$ cat src/rtl/qa_drv_arb_pkg.sv
// Shared types and helpers for the QA driver arbiters.
package qa_drv_arb_pkg;

    localparam int MAX_CLIENTS = 16;

    typedef enum logic {
        ARB_IDLE   = 1'b0,
        ARB_LOCKED = 1'b1
    } t_ARB_STATE;

    // Next round-robin position after idx, wrapping at n.
    function automatic int rr_wrap_inc(input int idx, input int n);
        return (idx + 1 >= n) ? 0 : idx + 1;
    endfunction

endpackage

$ cat src/rtl/qa_drv_tx_arb_if.sv
// Client lanes plus the single host-bound beat channel of the QA driver TX arbiter.
interface qa_drv_tx_arb_if #(
    parameter int N_CLIENTS = 4,
    parameter int UMF_WIDTH = 128
);
    logic [N_CLIENTS-1:0]           client_valid;
    logic [N_CLIENTS*UMF_WIDTH-1:0] client_data;
    logic [N_CLIENTS-1:0]           client_last;
    logic [N_CLIENTS-1:0]           client_deq;
    logic [UMF_WIDTH-1:0]           tx_data;
    logic                           tx_rdy;
    logic                           tx_enable;

    // Clients and host side.
    modport master (
        output client_valid, client_data, client_last, tx_rdy,
        input  client_deq, tx_data, tx_enable
    );

    // Arbiter side.
    modport slave (
        input  client_valid, client_data, client_last, tx_rdy,
        output client_deq, tx_data, tx_enable
    );
endinterface

$ cat src/rtl/qa_drv_rr_pick.sv
// Combinational rotating-priority picker: first set request at or above i_ptr, wrapping.
module qa_drv_rr_pick #(
    parameter  int N  = 4,
    localparam int IW = $clog2(N)
) (
    input  logic [N-1:0]  i_req,
    input  logic [IW-1:0] i_ptr,
    output logic          o_found,
    output logic [IW-1:0] o_idx
);

    logic [N-1:0] w_rot;

    // Bit k of the rotated vector is request (i_ptr + k) mod N.
    assign w_rot = N'({i_req, i_req} >> i_ptr);

    always_comb begin
        o_found = 1'b0;
        o_idx   = '0;
        for (int k = N - 1; k >= 0; k--) begin
            if (w_rot[k]) begin
                o_found = 1'b1;
                o_idx   = IW'((int'(i_ptr) + k) % N);
            end
        end
    end

endmodule

$ cat src/rtl/qa_drv_tx_arb.sv
// Round-robin arbiter sharing the host-bound UMF channel; grants are held for a whole message.
module qa_drv_tx_arb
    import qa_drv_arb_pkg::*;
#(
    parameter  int UMF_WIDTH = 128,
    parameter  int N_CLIENTS = 4,
    parameter  int CNT_WIDTH = 32,
    localparam int IW        = $clog2(N_CLIENTS)
) (
    input  logic                 clk,
    input  logic                 resetb,
    input  logic [N_CLIENTS-1:0] en_mask,
    input  logic                 stat_clear,
    qa_drv_tx_arb_if.slave       bus,
    output logic [IW-1:0]        grant_idx,
    output logic                 locked,
    output logic [CNT_WIDTH-1:0] stat_beats,
    output logic [CNT_WIDTH-1:0] stat_msgs,
    output logic [CNT_WIDTH-1:0] stat_stalls
);

    if (N_CLIENTS < 2 || N_CLIENTS > MAX_CLIENTS) begin : g_bad_cfg
        $error("qa_drv_tx_arb: N_CLIENTS out of range");
    end

    t_ARB_STATE           r_state, w_state_n;
    logic [IW-1:0]        r_owner, w_owner_n;
    logic [IW-1:0]        r_rr_ptr, w_rr_ptr_n;
    logic [CNT_WIDTH-1:0] r_beats, r_msgs, r_stalls;

    logic [N_CLIENTS-1:0] w_elig;
    logic                 w_found;
    logic [IW-1:0]        w_cand;
    logic                 w_go;
    logic                 w_xfer;
    logic                 w_stall;
    logic [IW-1:0]        w_grant;
    logic                 w_last_sel;
    logic [UMF_WIDTH-1:0] w_tx_data;
    logic [N_CLIENTS-1:0] w_deq;

    assign w_elig = bus.client_valid & en_mask;

    qa_drv_rr_pick #(.N(N_CLIENTS)) u_pick (
        .i_req   (w_elig),
        .i_ptr   (r_rr_ptr),
        .o_found (w_found),
        .o_idx   (w_cand)
    );

    // Holding reset low blocks every transfer, so deq/enable are quiet during reset.
    assign w_go = bus.tx_rdy & resetb;

    always_comb begin
        w_state_n  = r_state;
        w_owner_n  = r_owner;
        w_rr_ptr_n = r_rr_ptr;
        w_xfer     = 1'b0;
        w_stall    = 1'b0;
        w_grant    = r_owner;
        case (r_state)
            ARB_IDLE: begin
                if (w_found) begin
                    if (w_go) begin
                        w_xfer  = 1'b1;
                        w_grant = w_cand;
                        if (bus.client_last[w_cand]) begin
                            w_rr_ptr_n = IW'(rr_wrap_inc(int'(w_cand), N_CLIENTS));
                        end else begin
                            w_state_n = ARB_LOCKED;
                            w_owner_n = w_cand;
                        end
                    end else if (!bus.tx_rdy) begin
                        w_stall = 1'b1;
                    end
                end
            end
            ARB_LOCKED: begin
                // The owner is served regardless of en_mask so a message is never split.
                if (bus.client_valid[r_owner]) begin
                    if (w_go) begin
                        w_xfer = 1'b1;
                        if (bus.client_last[r_owner]) begin
                            w_state_n  = ARB_IDLE;
                            w_rr_ptr_n = IW'(rr_wrap_inc(int'(r_owner), N_CLIENTS));
                        end
                    end else if (!bus.tx_rdy) begin
                        w_stall = 1'b1;
                    end
                end
            end
            default: w_state_n = ARB_IDLE;
        endcase
    end

    always_ff @(posedge clk) begin
        if (!resetb) begin
            r_state  <= ARB_IDLE;
            r_owner  <= '0;
            r_rr_ptr <= '0;
        end else begin
            r_state  <= w_state_n;
            r_owner  <= w_owner_n;
            r_rr_ptr <= w_rr_ptr_n;
        end
    end

    assign w_last_sel = bus.client_last[w_grant];

    always_ff @(posedge clk) begin
        if (!resetb || stat_clear) begin
            r_beats  <= '0;
            r_msgs   <= '0;
            r_stalls <= '0;
        end else begin
            if (w_xfer) begin
                r_beats <= r_beats + CNT_WIDTH'(1);
            end
            if (w_xfer && w_last_sel) begin
                r_msgs <= r_msgs + CNT_WIDTH'(1);
            end
            if (w_stall) begin
                r_stalls <= r_stalls + CNT_WIDTH'(1);
            end
        end
    end

    always_comb begin
        w_tx_data = '0;
        w_deq     = '0;
        for (int i = 0; i < N_CLIENTS; i++) begin
            if (w_grant == IW'(i)) begin
                w_tx_data = bus.client_data[i*UMF_WIDTH +: UMF_WIDTH];
                w_deq[i]  = w_xfer;
            end
        end
    end

    assign bus.tx_data    = w_tx_data;
    assign bus.tx_enable  = w_xfer;
    assign bus.client_deq = w_deq;

    assign grant_idx   = w_grant;
    assign locked      = (r_state == ARB_LOCKED);
    assign stat_beats  = r_beats;
    assign stat_msgs   = r_msgs;
    assign stat_stalls = r_stalls;

endmodule

$ cat src/flat_wrapper.sv
// flat-port wrapper written by rule: the top's interface ports become plain ports
module qa_drv_tx_arb_flat import qa_drv_arb_pkg::*;
#(
    parameter  int UMF_WIDTH = 128,
    parameter  int N_CLIENTS = 4,
    parameter  int CNT_WIDTH = 32,
    localparam int IW        = $clog2(N_CLIENTS)
)
  (clk, resetb, en_mask, stat_clear, grant_idx, locked, stat_beats, stat_msgs, stat_stalls, bus_client_valid, bus_client_data, bus_client_last, bus_tx_rdy, bus_client_deq, bus_tx_data, bus_tx_enable);
  qa_drv_tx_arb_if #(.N_CLIENTS(N_CLIENTS), .UMF_WIDTH(UMF_WIDTH)) bus_i ();
  input  logic clk;
  input  logic resetb;
  input  logic [N_CLIENTS-1:0] en_mask;
  input  logic stat_clear;
  output logic [IW-1:0] grant_idx;
  output logic locked;
  output logic [CNT_WIDTH-1:0] stat_beats;
  output logic [CNT_WIDTH-1:0] stat_msgs;
  output logic [CNT_WIDTH-1:0] stat_stalls;
  input wire logic [$bits(bus_i.client_valid)-1:0] bus_client_valid;
  input wire logic [$bits(bus_i.client_data)-1:0] bus_client_data;
  input wire logic [$bits(bus_i.client_last)-1:0] bus_client_last;
  input wire logic [$bits(bus_i.tx_rdy)-1:0] bus_tx_rdy;
  output wire logic [$bits(bus_i.client_deq)-1:0] bus_client_deq;
  output wire logic [$bits(bus_i.tx_data)-1:0] bus_tx_data;
  output wire logic [$bits(bus_i.tx_enable)-1:0] bus_tx_enable;
  assign bus_i.client_valid = bus_client_valid;
  assign bus_i.client_data = bus_client_data;
  assign bus_i.client_last = bus_client_last;
  assign bus_i.tx_rdy = bus_tx_rdy;
  assign bus_client_deq = bus_i.client_deq;
  assign bus_tx_data = bus_i.tx_data;
  assign bus_tx_enable = bus_i.tx_enable;
  qa_drv_tx_arb #(.UMF_WIDTH(UMF_WIDTH), .N_CLIENTS(N_CLIENTS), .CNT_WIDTH(CNT_WIDTH)) u_core (.clk(clk), .resetb(resetb), .en_mask(en_mask), .stat_clear(stat_clear), .bus(bus_i), .grant_idx(grant_idx), .locked(locked), .stat_beats(stat_beats), .stat_msgs(stat_msgs), .stat_stalls(stat_stalls));
endmodule
$ cat config.mk
export PLATFORM = ihp-sg13g2
export DESIGN_NAME = qa_drv_tx_arb_flat
export DESIGN_NICKNAME = d
export VERILOG_FILES = /design/src/rtl/qa_drv_arb_pkg.sv /design/src/rtl/qa_drv_tx_arb_if.sv /design/src/rtl/qa_drv_rr_pick.sv /design/src/rtl/qa_drv_tx_arb.sv /design/src/flat_wrapper.sv
export SDC_FILE = /design/constraint.sdc
export NUM_CORES = 1
export LEC_CHECK = 0
export BUFFER_PORTS_ARGS = -buffer_cell sg13g2_buf_4
export CAP_MARGIN = 30
export CORE_AREA = 18 18 241 244
export DETAILED_ROUTE_END_ITERATION = 8
export DIE_AREA = 0 0 259 262
export SLEW_MARGIN = 15
export SYNTH_ARGS = -nofsm -noshare
export SYNTH_HDL_FRONTEND = slang
export SYNTH_HIERARCHICAL = 1
export SYNTH_SLANG_ARGS = --single-unit
export TNS_END_PERCENT = 5
$ cat constraint.sdc
create_clock -name clk -period 3.31 [get_ports clk]
set_input_delay 0.331 -clock clk [delete_from_list [all_inputs] [get_ports clk]]
set_output_delay 0.331 -clock clk [all_outputs]
set_load 0.005 [all_outputs]
$ cat ihp-sg13g2_excerpts/config.mk
# From ihp-sg13g2/config.mk (excerpt)
# A value set with ?= is a default, which the design's own settings replace.
export DONT_USE_CELLS += \
sg13g2_lgcp_1 \
sg13g2_sighold \
sg13g2_slgcp_1 \
sg13g2_dfrbp_2
export IO_PLACER_V ?= Metal2
export IO_PLACER_H ?= Metal3
export MIN_ROUTING_LAYER    ?= Metal2
export MAX_ROUTING_LAYER    ?= Metal5
$ cat ihp-sg13g2_excerpts/tech.lef
# From ihp-sg13g2/lef/sg13g2_tech.lef (excerpt)
LAYER Metal1
  TYPE ROUTING ;
  DIRECTION HORIZONTAL ;
  PITCH 0.42 ;
  WIDTH 0.16 ;
END Metal1
LAYER Metal2
  TYPE ROUTING ;
  DIRECTION VERTICAL ;
  PITCH 0.48 ;
  WIDTH 0.20 ;
END Metal2
LAYER Metal3
  TYPE ROUTING ;
  DIRECTION HORIZONTAL ;
  PITCH 0.42 ;
  WIDTH 0.20 ;
END Metal3
LAYER Metal4
  TYPE ROUTING ;
  DIRECTION VERTICAL ;
  PITCH 0.48 ;
  WIDTH 0.20 ;
END Metal4
LAYER Metal5
  TYPE ROUTING ;
  DIRECTION HORIZONTAL ;
  PITCH 0.42 ;
  WIDTH 0.20 ;
END Metal5
# From ihp-sg13g2/lef/sg13g2_stdcell.lef (excerpt)
SITE CoreSite
  CLASS CORE ;
  SIZE 0.48 BY 3.78 ;
END CoreSite
$ cat ihp-sg13g2_excerpts/setRC.tcl
# From ihp-sg13g2/setRC.tcl (excerpt)
# kohm/um and pF/um, for estimates until the routed wires are extracted.
set_layer_rc -layer Metal2 -resistance 2.53519E-03 -capacitance 1.69121E-04
set_layer_rc -layer Metal3 -resistance 1.54329E-03 -capacitance 1.82832E-04
set_layer_rc -layer Metal4 -resistance 6.31424E-04 -capacitance 1.66454E-04
set_layer_rc -layer Metal5 -resistance 6.84051E-04 -capacitance 8.57431E-05
set_wire_rc -signal -resistance 2.07259E-03 -capacitance 1.73072E-04
set_wire_rc -clock -resistance 2.48603E-03 -capacitance 1.44812E-04
$ cat ihp-sg13g2_excerpts/cells.lib
/* Excerpt of the cell library that the flow read, with its values unchanged. Cells: for some kinds
   of gate, the type with the most total area after synthesis. It also covers part of the worst
   setup path after layout. Some of that path's arcs have their delay table, in full. Everything
   else is left out. */
/* ihp-sg13g2/lib/sg13g2_stdcell_typ_1p20V_25C.lib */
library (sg13g2_stdcell_typ_1p20V_25C) {
  delay_model : table_lookup;
  capacitive_load_unit (1,pf);
  leakage_power_unit : "1pW";
  time_unit : "1ns";
  voltage_unit : "1V";
  input_threshold_pct_fall : 50;
  input_threshold_pct_rise : 50;
  nom_temperature : 25;
  nom_voltage : 1.2;
  output_threshold_pct_fall : 50;
  output_threshold_pct_rise : 50;
  slew_lower_threshold_pct_fall : 20;
  slew_lower_threshold_pct_rise : 20;
  slew_upper_threshold_pct_fall : 80;
  slew_upper_threshold_pct_rise : 80;
  operating_conditions (sg13g2_stdcell_typ_1p20V_25C) {
    process : 1;
    temperature : 25;
    voltage : 1.2;
  }
  lu_table_template (TIMING_DELAY_7x7ds1) {
    variable_1 : input_net_transition;
    variable_2 : total_output_net_capacitance;
  }
  cell (sg13g2_and2_1) {
    area : 9.072;
    pin (X) {
      direction : "output";
      function : "(A*B)";
      timing () {
        related_pin : "A";
        timing_sense : positive_unate;
        timing_type : combinational;
        cell_rise (TIMING_DELAY_7x7ds1) {
          index_1 ("0.0186, 0.0966, 0.174, 0.3294, 0.6408, 1.263, 2.5074");
          index_2 ("0.001, 0.0234, 0.039, 0.0648, 0.108, 0.18, 0.3");
          values ( \
            "0.0662975, 0.135082, 0.178785, 0.250414, 0.370133, 0.569514, 0.901405", \
            "0.0984872, 0.168245, 0.211872, 0.283658, 0.403311, 0.603293, 0.934841", \
            "0.119611, 0.190195, 0.234048, 0.305842, 0.425474, 0.624939, 0.957404", \
            "0.149466, 0.222967, 0.266575, 0.337999, 0.457728, 0.657588, 0.989787", \
            "0.189275, 0.270038, 0.31354, 0.384691, 0.503639, 0.703789, 1.03538", \
            "0.24278, 0.336912, 0.380839, 0.4522, 0.570777, 0.769751, 1.10164", \
            "0.314294, 0.430414, 0.478318, 0.550556, 0.670703, 0.870141, 1.2022" \
          );
        }
      }
    }
    pin (A) {
      direction : "input";
      capacitance : 0.00254256;
      rise_capacitance : 0.00254437;
      fall_capacitance : 0.00254074;
    }
    pin (B) {
      direction : "input";
      capacitance : 0.00253612;
      rise_capacitance : 0.0025895;
      fall_capacitance : 0.00248274;
    }
  }
  cell (sg13g2_dfrbpq_1) {
    area : 48.9888;
    cell_leakage_power : 510.516;
    pin (Q) {
      direction : "output";
      function : "IQ";
    }
    pin (CLK) {
      direction : "input";
      capacitance : 0.00276968;
      rise_capacitance : 0.00296935;
      fall_capacitance : 0.00253673;
    }
    pin (D) {
      direction : "input";
      capacitance : 0.00141962;
      rise_capacitance : 0.00140953;
      fall_capacitance : 0.00142972;
    }
    pin (RESET_B) {
      direction : "input";
      capacitance : 0.00508666;
      rise_capacitance : 0.00509659;
      fall_capacitance : 0.00507838;
    }
    ff (IQ,IQN) {
      clear : "RESET_B'";
      clocked_on : "CLK";
      next_state : "D";
    }
  }
  cell (sg13g2_mux4_1) {
    area : 38.1024;
    cell_leakage_power : 464.975;
    pin (X) {
      direction : "output";
      function : "(A0*(!S0*!S1))+(A1*(S0*!S1))+(A2*(!S0*S1))+(A3*(S0*S1))";
    }
    pin (A0) {
      direction : "input";
      capacitance : 0.0027824;
      rise_capacitance : 0.00282588;
      fall_capacitance : 0.00273892;
    }
    pin (A1) {
      direction : "input";
      capacitance : 0.00275974;
      rise_capacitance : 0.00280055;
      fall_capacitance : 0.00271894;
    }
    pin (A2) {
      direction : "input";
      capacitance : 0.00278105;
      rise_capacitance : 0.0028228;
      fall_capacitance : 0.0027393;
    }
    pin (A3) {
      direction : "input";
      capacitance : 0.00284281;
      rise_capacitance : 0.00288339;
      fall_capacitance : 0.00280222;
    }
    pin (S0) {
      direction : "input";
      capacitance : 0.00824878;
      rise_capacitance : 0.00983066;
      fall_capacitance : 0.0066669;
    }
    pin (S1) {
      direction : "input";
      capacitance : 0.00501805;
      rise_capacitance : 0.0050733;
      fall_capacitance : 0.0049628;
    }
  }
  cell (sg13g2_nand2b_1) {
    area : 9.072;
    pin (Y) {
      direction : "output";
      function : "!(!A_N*B)";
      timing () {
        related_pin : "A_N";
        timing_sense : positive_unate;
        timing_type : combinational;
        cell_rise (TIMING_DELAY_7x7ds1) {
          index_1 ("0.0186, 0.0966, 0.174, 0.3294, 0.6408, 1.263, 2.5074");
          index_2 ("0.001, 0.0234, 0.039, 0.0648, 0.108, 0.18, 0.3");
          values ( \
            "0.0520899, 0.117563, 0.161084, 0.23316, 0.35317, 0.5536, 0.887144", \
            "0.0854411, 0.151485, 0.195193, 0.267197, 0.387421, 0.587662, 0.921631", \
            "0.106475, 0.173123, 0.216762, 0.288729, 0.409, 0.609352, 0.943071", \
            "0.136113, 0.205001, 0.248552, 0.320037, 0.440378, 0.640785, 0.97438", \
            "0.176159, 0.251246, 0.294552, 0.365985, 0.48575, 0.68581, 1.01954", \
            "0.230913, 0.318409, 0.361631, 0.432675, 0.552261, 0.75204, 1.08467", \
            "0.301708, 0.409804, 0.456663, 0.529058, 0.649462, 0.848381, 1.18183" \
          );
        }
      }
    }
    pin (A_N) {
      direction : "input";
      capacitance : 0.00224218;
      rise_capacitance : 0.0022721;
      fall_capacitance : 0.00221226;
    }
    pin (B) {
      direction : "input";
      capacitance : 0.00302537;
      rise_capacitance : 0.00314371;
      fall_capacitance : 0.00290704;
    }
  }
  cell (sg13g2_nand3_1) {
    area : 9.072;
    cell_leakage_power : 87.1848;
    pin (Y) {
      direction : "output";
      function : "!(A*B*C)";
    }
    pin (A) {
      direction : "input";
      capacitance : 0.00287977;
      rise_capacitance : 0.00291574;
      fall_capacitance : 0.0028438;
    }
    pin (B) {
      direction : "input";
      capacitance : 0.00300949;
      rise_capacitance : 0.00311491;
      fall_capacitance : 0.00290407;
    }
    pin (C) {
      direction : "input";
      capacitance : 0.00297917;
      rise_capacitance : 0.00310025;
      fall_capacitance : 0.00285809;
    }
  }
  cell (sg13g2_nor2_1) {
    area : 7.2576;
    cell_leakage_power : 82.9235;
    pin (Y) {
      direction : "output";
      function : "!(A+B)";
    }
    pin (A) {
      direction : "input";
      capacitance : 0.00304068;
      rise_capacitance : 0.00301218;
      fall_capacitance : 0.00306918;
    }
    pin (B) {
      direction : "input";
      capacitance : 0.00291906;
      rise_capacitance : 0.00299277;
      fall_capacitance : 0.00284534;
    }
  }
  cell (sg13g2_xor2_1) {
    area : 14.5152;
    cell_leakage_power : 184.817;
    pin (X) {
      direction : "output";
      function : "(A^B)";
    }
    pin (A) {
      direction : "input";
      capacitance : 0.00574527;
      rise_capacitance : 0.00581365;
      fall_capacitance : 0.00567688;
    }
    pin (B) {
      direction : "input";
      capacitance : 0.00513561;
      rise_capacitance : 0.00521677;
      fall_capacitance : 0.00505445;
    }
  }
}
Yosys cells after proc, flatten, opt, wreduce, memory -nomap -nowiden
Cells that the tools add are included.
{ "totals": {"register_bits": 101, "latchBits": 0, "ram_bits": 0, "mem_bits_ro": 0, "in_bits": 528, "output_inout_bits": 232, "memories": 0} }
{ "op_classes": {"add_sub_neg": 8, "n_mul": 0, "n_div": 0, "order_cmp": 5, "eq_ne": 9, "shift": 1, "mux": 52, "bitwise_logic": 4, "reduce_logical": 6} }
{ "op_table": {"columns": ["cell", "n"], "rows": [
  ["$mux 128", 4],
  ["$add 32x1->32 const B", 3],
  ["$mux 2", 15],
  ["$mux 1", 25],
  ["$lt 2x3->1 const B", 3],
  ["$bmux 1 s2", 4],
  ["$ne 2x2->1 const B", 4],
  ["$shr 8x2->4", 1],
  ["$add 2x1->3 const B", 2],
  ["$ge 3x3->1 const B", 2],
  ["$pmux 1 s2", 3],
  ["$reduce_and 6->1", 1],
  ["$add 2x2->2 const B", 2],
  ["$and 4x4->4", 1],
  ["$eq 2x2->1 const B", 2],
  ["$ne 2x1->1 const B", 2],
  ["$pmux 2 s2", 1],
  ["$reduce_and 4->1", 1],
  ["$add 2x1->2 const B", 1],
  ["$eq 2x1->1 const B", 1],
  ["$logic_not 2->1", 1],
  ["$not 1->1", 2],
  ["$and 1x1->1", 1],
  ["$logic_and 1x1->1", 1],
  ["2 further kinds", 2]
]} }

Longest topological paths before layout
{ "logic_depth": {"ltp_word": 14, "ltp_mapped": 13, "depth_no_buf": 10} }

By module
The synthesis kept the hierarchy.
{ "by_module_without_submodules": {"columns": ["module", "n_inst", "cells_each", "area_per_inst_um2", "seq_area_each_um2"], "rows": [
  ["qa_drv_tx_arb", 1, 784, 15404.2, 4947.9],
  ["qa_drv_rr_pick", 1, 12, 130.6, 0.0]
]} }

Worst setup path after synthesis
OpenSTA, ideal clock, no wires.
{ "synth_path": {"kind": "input to output", "from": "in en_mask[3]", "to": "out bus_tx_data[111]", "arrival_time_ns": 1.761, "slack_ns": 1.218, "stages": 12, "path_buffers": 4, "cell_sequence": "and2_1 > nand2b_1 > o21ai_1 > a221oi_1 > buf_1 > nand3_1 > and2_1 > buf_2 > inv_1 > buf_4 > buf_2 > mux4_1"} }
{ "synth_via": {"elab_chain_len": 14, "word_cells_on_any_way": 21, "cone_classes": "eq/ne (3); shift (1); mux (15); bitwise (1); reduce/logical (1)"} }
{ "synth_rtl": {"columns": ["element", "line", "source"], "rows": [
  ["start: declaration", "flat_wrapper.sv:13", "input logic [N_CLIENTS-1:0] en_mask;"],
  ["$and 4x4->4 (*)", "qa_drv_tx_arb.sv:42", "assign w_elig = bus.client_valid & en_mask;"],
  ["$shr 8x2->4 (*)", "qa_drv_rr_pick.sv:15", "assign w_rot = N'({i_req, i_req} >> i_ptr);"],
  ["$mux 2 (3 in series)", "qa_drv_rr_pick.sv:21", "if (w_rot[k]) begin"],
  ["$mux 2 (*)", "qa_drv_rr_pick.sv:21", null],
  ["named net u_core.w_cand[0]", "qa_drv_tx_arb.sv:33", "logic [IW-1:0] w_cand;"],
  ["$mux 2 (*)", "qa_drv_tx_arb.sv:64", "if (w_go) begin"],
  ["$mux 2 (*)", "qa_drv_tx_arb.sv:63", "if (w_found) begin"],
  ["$mux 2 (*)", "qa_drv_tx_arb.sv:61", "case (r_state)"],
  ["$logic_not 2->1", "qa_drv_tx_arb.sv:132", "if (w_grant == IW'(i)) begin"],
  ["$mux 128 (3 in series)", "qa_drv_tx_arb.sv:132", null],
  ["$mux 128 (*)", "qa_drv_tx_arb.sv:132", null],
  ["end: declaration", "flat_wrapper.sv:25", "output wire logic [$bits(bus_i.tx_data)-1:0] bus_tx_data;"]
]} }
The timed path passes the listed nets; every way through them passes the cells marked *.

Worst setup path in the final report
{ "layout_path": {"from": "in bus_client_valid[3]", "to": "out bus_tx_data[0]"} }
{ "layout_via": {"elab_chain_len": 14, "word_cells_on_any_way": 21, "cone_classes": "eq/ne (3); shift (1); mux (15); bitwise (1); reduce/logical (1)"} }
{ "layout_rtl": {"columns": ["element", "line", "source"], "rows": [
  ["start: declaration", "flat_wrapper.sv:20", "input wire logic [$bits(bus_i.client_valid)-1:0] bus_client_valid;"],
  ["$and 4x4->4 (*)", "qa_drv_tx_arb.sv:42", null],
  ["named net u_core.w_elig[3]", "qa_drv_tx_arb.sv:31", "logic [N_CLIENTS-1:0] w_elig;"],
  ["$shr 8x2->4 (*)", "qa_drv_rr_pick.sv:15", null],
  ["$mux 2 (3 in series)", "qa_drv_rr_pick.sv:21", null],
  ["$mux 2 (*)", "qa_drv_rr_pick.sv:21", null],
  ["named net u_core.w_cand[0]", "qa_drv_tx_arb.sv:33", null],
  ["$mux 2 (*)", "qa_drv_tx_arb.sv:64", null],
  ["$mux 2 (*)", "qa_drv_tx_arb.sv:63", null],
  ["$mux 2 (*)", "qa_drv_tx_arb.sv:61", null],
  ["$logic_not 2->1", "qa_drv_tx_arb.sv:132", null],
  ["$mux 128 (3 in series)", "qa_drv_tx_arb.sv:132", null],
  ["$mux 128 (*)", "qa_drv_tx_arb.sv:132", null]
]} }
Marked as above.

Use of the excerpt's cells after synthesis
{ "synth_cells_by_type": {"columns": ["lib_cell", "n", "total_area_um2"], "rows": [
  ["dfrbpq_1", 101, 4947.9],
  ["mux4_1", 130, 4953.3],
  ["xor2_1", 43, 624.2],
  ["nor2_1", 85, 616.9],
  ["nand3_1", 51, 462.7],
  ["and2_1", 39, 353.8],
  ["nand2b_1", 6, 54.4],
  ["types not in the excerpt (28)", 341, 3521.7],
  ["total", 796, 15534.8]
]} }

Cell delays on the worst setup path of the routed design
Loads are pin plus wire capacitance. Wire resistance can move a delay away from a plain table lookup.
{ "layout_path_start": {"kind": "input to output", "input_arrival_ns": 0.3310} }
{ "layout_path_arcs": {"columns": ["lib_cell", "pins", "edges", "wire_delay_in_ns", "in_slew_ns", "fanout", "load_pF", "cell_delay_ns"], "rows": [
  ["buf_4", "A to X", "rise to rise", 0.0003, 0.0006, 3, 0.0139, 0.0717],
  ["and2_1", "A to X", "rise to rise", 0.0000, 0.0300, 6, 0.0239, 0.1412],
  ["nand2b_1", "A_N to Y", "rise to rise", 0.0002, 0.1049, 1, 0.0052, 0.0999],
  ["o21ai_1", "B1 to Y", "rise to fall", 0.0000, 0.0519, 1, 0.0038, 0.0524],
  ["a221oi_1", "B1 to Y", "fall to rise", 0.0000, 0.0526, 1, 0.0040, 0.1341],
  ["buf_1", "A to X", "rise to rise", 0.0000, 0.1189, 6, 0.0303, 0.1744],
  ["nand3_1", "A to Y", "rise to fall", 0.0004, 0.1294, 3, 0.0132, 0.1607],
  ["and2_1", "A to X", "fall to fall", 0.0002, 0.1406, 8, 0.0404, 0.1977],
  ["inv_1", "A to Y", "fall to rise", 0.0009, 0.1308, 8, 0.0587, 0.2432],
  ["buf_4", "A to X", "rise to rise", 0.0010, 0.2465, 8, 0.0575, 0.2116],
  ["buf_4", "A to X", "rise to rise", 0.0018, 0.0786, 7, 0.0493, 0.1422],
  ["buf_1", "A to X", "rise to rise", 0.0002, 0.0649, 5, 0.0503, 0.2097],
  ["mux4_1", "S1 to X", "rise to fall", 0.0015, 0.2097, 1, 0.0074, 0.1928],
  ["buf_4", "A to X", "fall to fall", 0.0001, 0.0508, 1, 0.0339, 0.1003]
]} }
{ "layout_path_end": {"arrival_time_ns": 2.4711, "required_time_ns": 2.9790, "slack_ns": 0.5079} }

==> results.sh <==
export IMPL_status="finished, violations left"
export IMPL_violations="fanout limit"
export IMPL_cts_setup_buffers=0
export IMPL_layout_common_cells="buf_4, mux4_1, dfrbpq_1, tiehi, nor2_1"
export IMPL_grt_usage_pct=16.9
export IMPL_crit_path_max_fanout=8
export IMPL_overflow=0
export IMPL_worstSetupStartpointType="primary input"
export IMPL_vias=10408
export IMPL_synth_comb_area_leader="multiplexers"
export IMPL_n_antenna_cell=0
export IMPL_grt_first_pass_wirelength_um=116000
export IMPL_ys_ff_latch=101
export IMPL_muxShareOfSynthArea_pct=32.8
export IMPL_initial_core_util_pct=31.3
export IMPL_hpwl_um=82000
export IMPL_port_buffers=759
export IMPL_numCtsBuffers=17
export IMPL_cp_slowest_stage_delay_ns=0.24
export IMPL_fin_skew_ns=0.0226
export IMPL_place_ws_ns=0.527
export IMPL_path_class="primary input to output pin"
export IMPL_tightest_slew_ns=0.571
export IMPL_drtIter0Drc=1028
export IMPL_yosys_warnings=5
export IMPL_r2r_cells=10
export IMPL_tns_ns=0
export IMPL_cts_tree="done"
export IMPL_peakVddDrop_mv=3.64
export IMPL_design_core_area_sq_um=49700
export IMPL_clockRootBuffer="buf_8"
export IMPL_rows=59
export IMPL_final_common_cell="buf_4"
export IMPL_hold_violations=0
export IMPL_synth_avg_cell_area_sq_um=19.5
export IMPL_setup_worst_path_end="bus_tx_data[0]"
export IMPL_worstPathArrival_ns=2.47
export IMPL_finalCritPeriodShare_pct=84.7
export IMPL_cts_sinks=101
export IMPL_die_area_sq_um=67900
export IMPL_wl_um=89700
export IMPL_drc_errors=0
export IMPL_drv_slew=0
export IMPL_cts_resized=0
export IMPL_rsz0062_at_grt="no"
export IMPL_cp_end_kind="output pin"
export IMPL_drtAntennaViolNets=0
export IMPL_clk_pin_slew_ns=0.03
export IMPL_period_needed_ns=2.80
export IMPL_nFillCells=2620
export IMPL_synth_distinct_cells=35
export IMPL_synthSimpleGateAreaFrac_pct=17.2
export IMPL_syn_to_final_growth_pct=80.2
export IMPL_cellLeakagePower_nw=1630
export IMPL_whs_path_depth=2
export IMPL_htree_levels=4
export IMPL_clkLatencyLatePin_ns=0.31
export IMPL_seq_area_frac_synth_pct=31.9
export IMPL_regToRegStartpoint="u_core/r_rr_ptr[1]"
export IMPL_synth_compound_area_share_pct=5.92
export IMPL_cp_num_buf_inv=7
export IMPL_tapCellCount=0
export IMPL_fmax_ghz=0.357
export IMPL_viasPerCell=6.15
export IMPL_slew_headroom_pct=77.2
export IMPL_antenna_found_initial=0
export IMPL_grt_max_degree=17
export IMPL_synth_xor_area_share_pct=5.89
export IMPL_drv_fanout=1
export IMPL_synth_top_area_share_pct=31.9
export IMPL_crit_chain="buf_4 -> and2_1 -> nand2b_1 -> o21ai_1 -> a221oi_1 -> buf_1 -> nand3_1 -> and2_1 -> inv_1 -> buf_4 -> buf_4 -> buf_1 -> mux4_1 -> buf_4"
export IMPL_syn_area_sq_um=15500
export IMPL_path_depth=14
export IMPL_netlist_instances=796
export IMPL_synthTopCellsByArea="mux4_1, dfrbpq_1, xor2_1"
export IMPL_drive_above_1_share_pct=46.9
export IMPL_die_x_um=259
export IMPL_regToRegSetupSlack_ns=1.07
export IMPL_required_ns=2.98
export IMPL_yosysTopAreaCell="mux4_1"
export IMPL_hold_buffers=0
export IMPL_startpoint="bus_client_valid[3]"
export IMPL_setup_violations=0
export IMPL_crit_family="buffers and inverters"
export IMPL_first_pass_iters=5
export IMPL_power_density_cell_area_nw_per_um2=138
export IMPL_cap_violations=0
export IMPL_ioPinCount=760
export IMPL_fp_dieH_um=262
export IMPL_grt_pass1_vias=10734
export IMPL_setup_ws_ns=0.508
export IMPL_min_path_type="primary input to register"
export IMPL_path_common_cell="buf_4"
export IMPL_routedWlPerCell_um=53.0
export IMPL_place_congestion=0.750
export IMPL_fin_nets=2210
export IMPL_r2r_end="u_core/stat_msgs[1]"
export IMPL_cts_max_path_buffers=2
export IMPL_critPathSlowestCell="inv_1"
per-stage QoR:
step | std cells | util [%] | total power (W) | hold WS [ns] | cell area [sq um]
after floorplan | 896 | - | 0.00204 | 0.298 | 16300
after global placement | 1663 | 54.7 | 0.00273 | 0.317 | 27200
after detailed placement | 1663 | 54.7 | 0.00274 | 0.324 | 27200
after CTS | 1691 | 56.4 | 0.00387 | 0.215 | 28000
after global routing | 1691 | 56.4 | 0.00397 | 0.214 | 28000
final | 1691 | 56.4 | 0.00385 | 0.234 | 28000
worst reg2reg max path, stage by stage, from the launching register on:
cell      delay [ns]
dfrbpq_1        0.26
nor2b_2         0.16
a21oi_1         0.04
a221oi_1        0.21
buf_1           0.19
nand4_1         0.12
and4_1          0.16
a221oi_1        0.48
buf_1           0.27
nand2_1         0.10
mux2_1          0.14
cell usage after synthesis, drive strengths merged:
cell type / count
tiehi: 1
nor3: 15
nor2: 86
a21oi: 35
dfrbpq: 101
or3: 7
mux2: 8
nand2: 22
a221oi: 6
nand2b: 7
nor2b: 4
a22oi: 2
xnor2: 20
nor4: 4
o21ai: 21
xor2: 43
and2: 39
a21o: 23
and4: 16
and3: 4
or4: 4
nand4: 26
nand3: 51
mux4: 130
nand3b: 3
inv: 41
buf: 77
where the power goes:
part           switching [W]  internal, W  total (W)
combinational       0.000386     0.000680    0.00107
clock               0.000390     0.000734    0.00112
sequential        0.00000444      0.00166    0.00166
area by class of cell:
type	count	area, sq um	share of cell area (%)
clock buffer	17	749	2.68
clock inverter	11	59.9	0.214
inverter	41	223	0.797
multi-input combinational	576	9600	34.3
sequential	101	4950	17.7
tie	101	733	2.62
timing repair buffer	844	11700	41.7
routing by layer:
layer   wire length (um)  share of wire, %  track usage, %  vias up
Metal1                 -                 -               -     4881
Metal2             44400                49            39.7     5094
Metal3             39600                44            26.7      421
Metal4              5550               6.2            2.31       12
Metal5               169              0.19          0.0772        -
kinds of logic after synthesis:
logic type	count (synthesis)
AO/OA/AOI/OAI	87
buffers and inverters	118
other	1
multiplexers	138
XOR/XNOR	63
AND/OR/NAND/NOR	288
flip-flops	101
how the worst min path moves through the flow:
stage | from | endpoint | slack [ns]
4_1_cts | resetb | u_core/r_owner[1] | 0.21
3_3_place_gp | u_core/stat_msgs[30] | u_core/stat_msgs[30] | 0.32
5_1_grt | resetb | u_core/r_owner[1] | 0.21
3_5_place_dp | u_core/stat_stalls[31] | u_core/stat_stalls[31] | 0.32
6_report | resetb | u_core/r_owner[1] | 0.23
2_1_floorplan | u_core/stat_stalls[31] | u_core/stat_stalls[31] | 0.30
sequential cells by signal, summed over array words and instances, names as in the netlist:
register,count
u_core/stat_beats,32
u_core/stat_msgs,32
u_core/stat_stalls,32
u_core/r_owner,2
u_core/r_rr_ptr,2
u_core/locked,1
No activity file was read; power rests on OpenSTA's default activity.
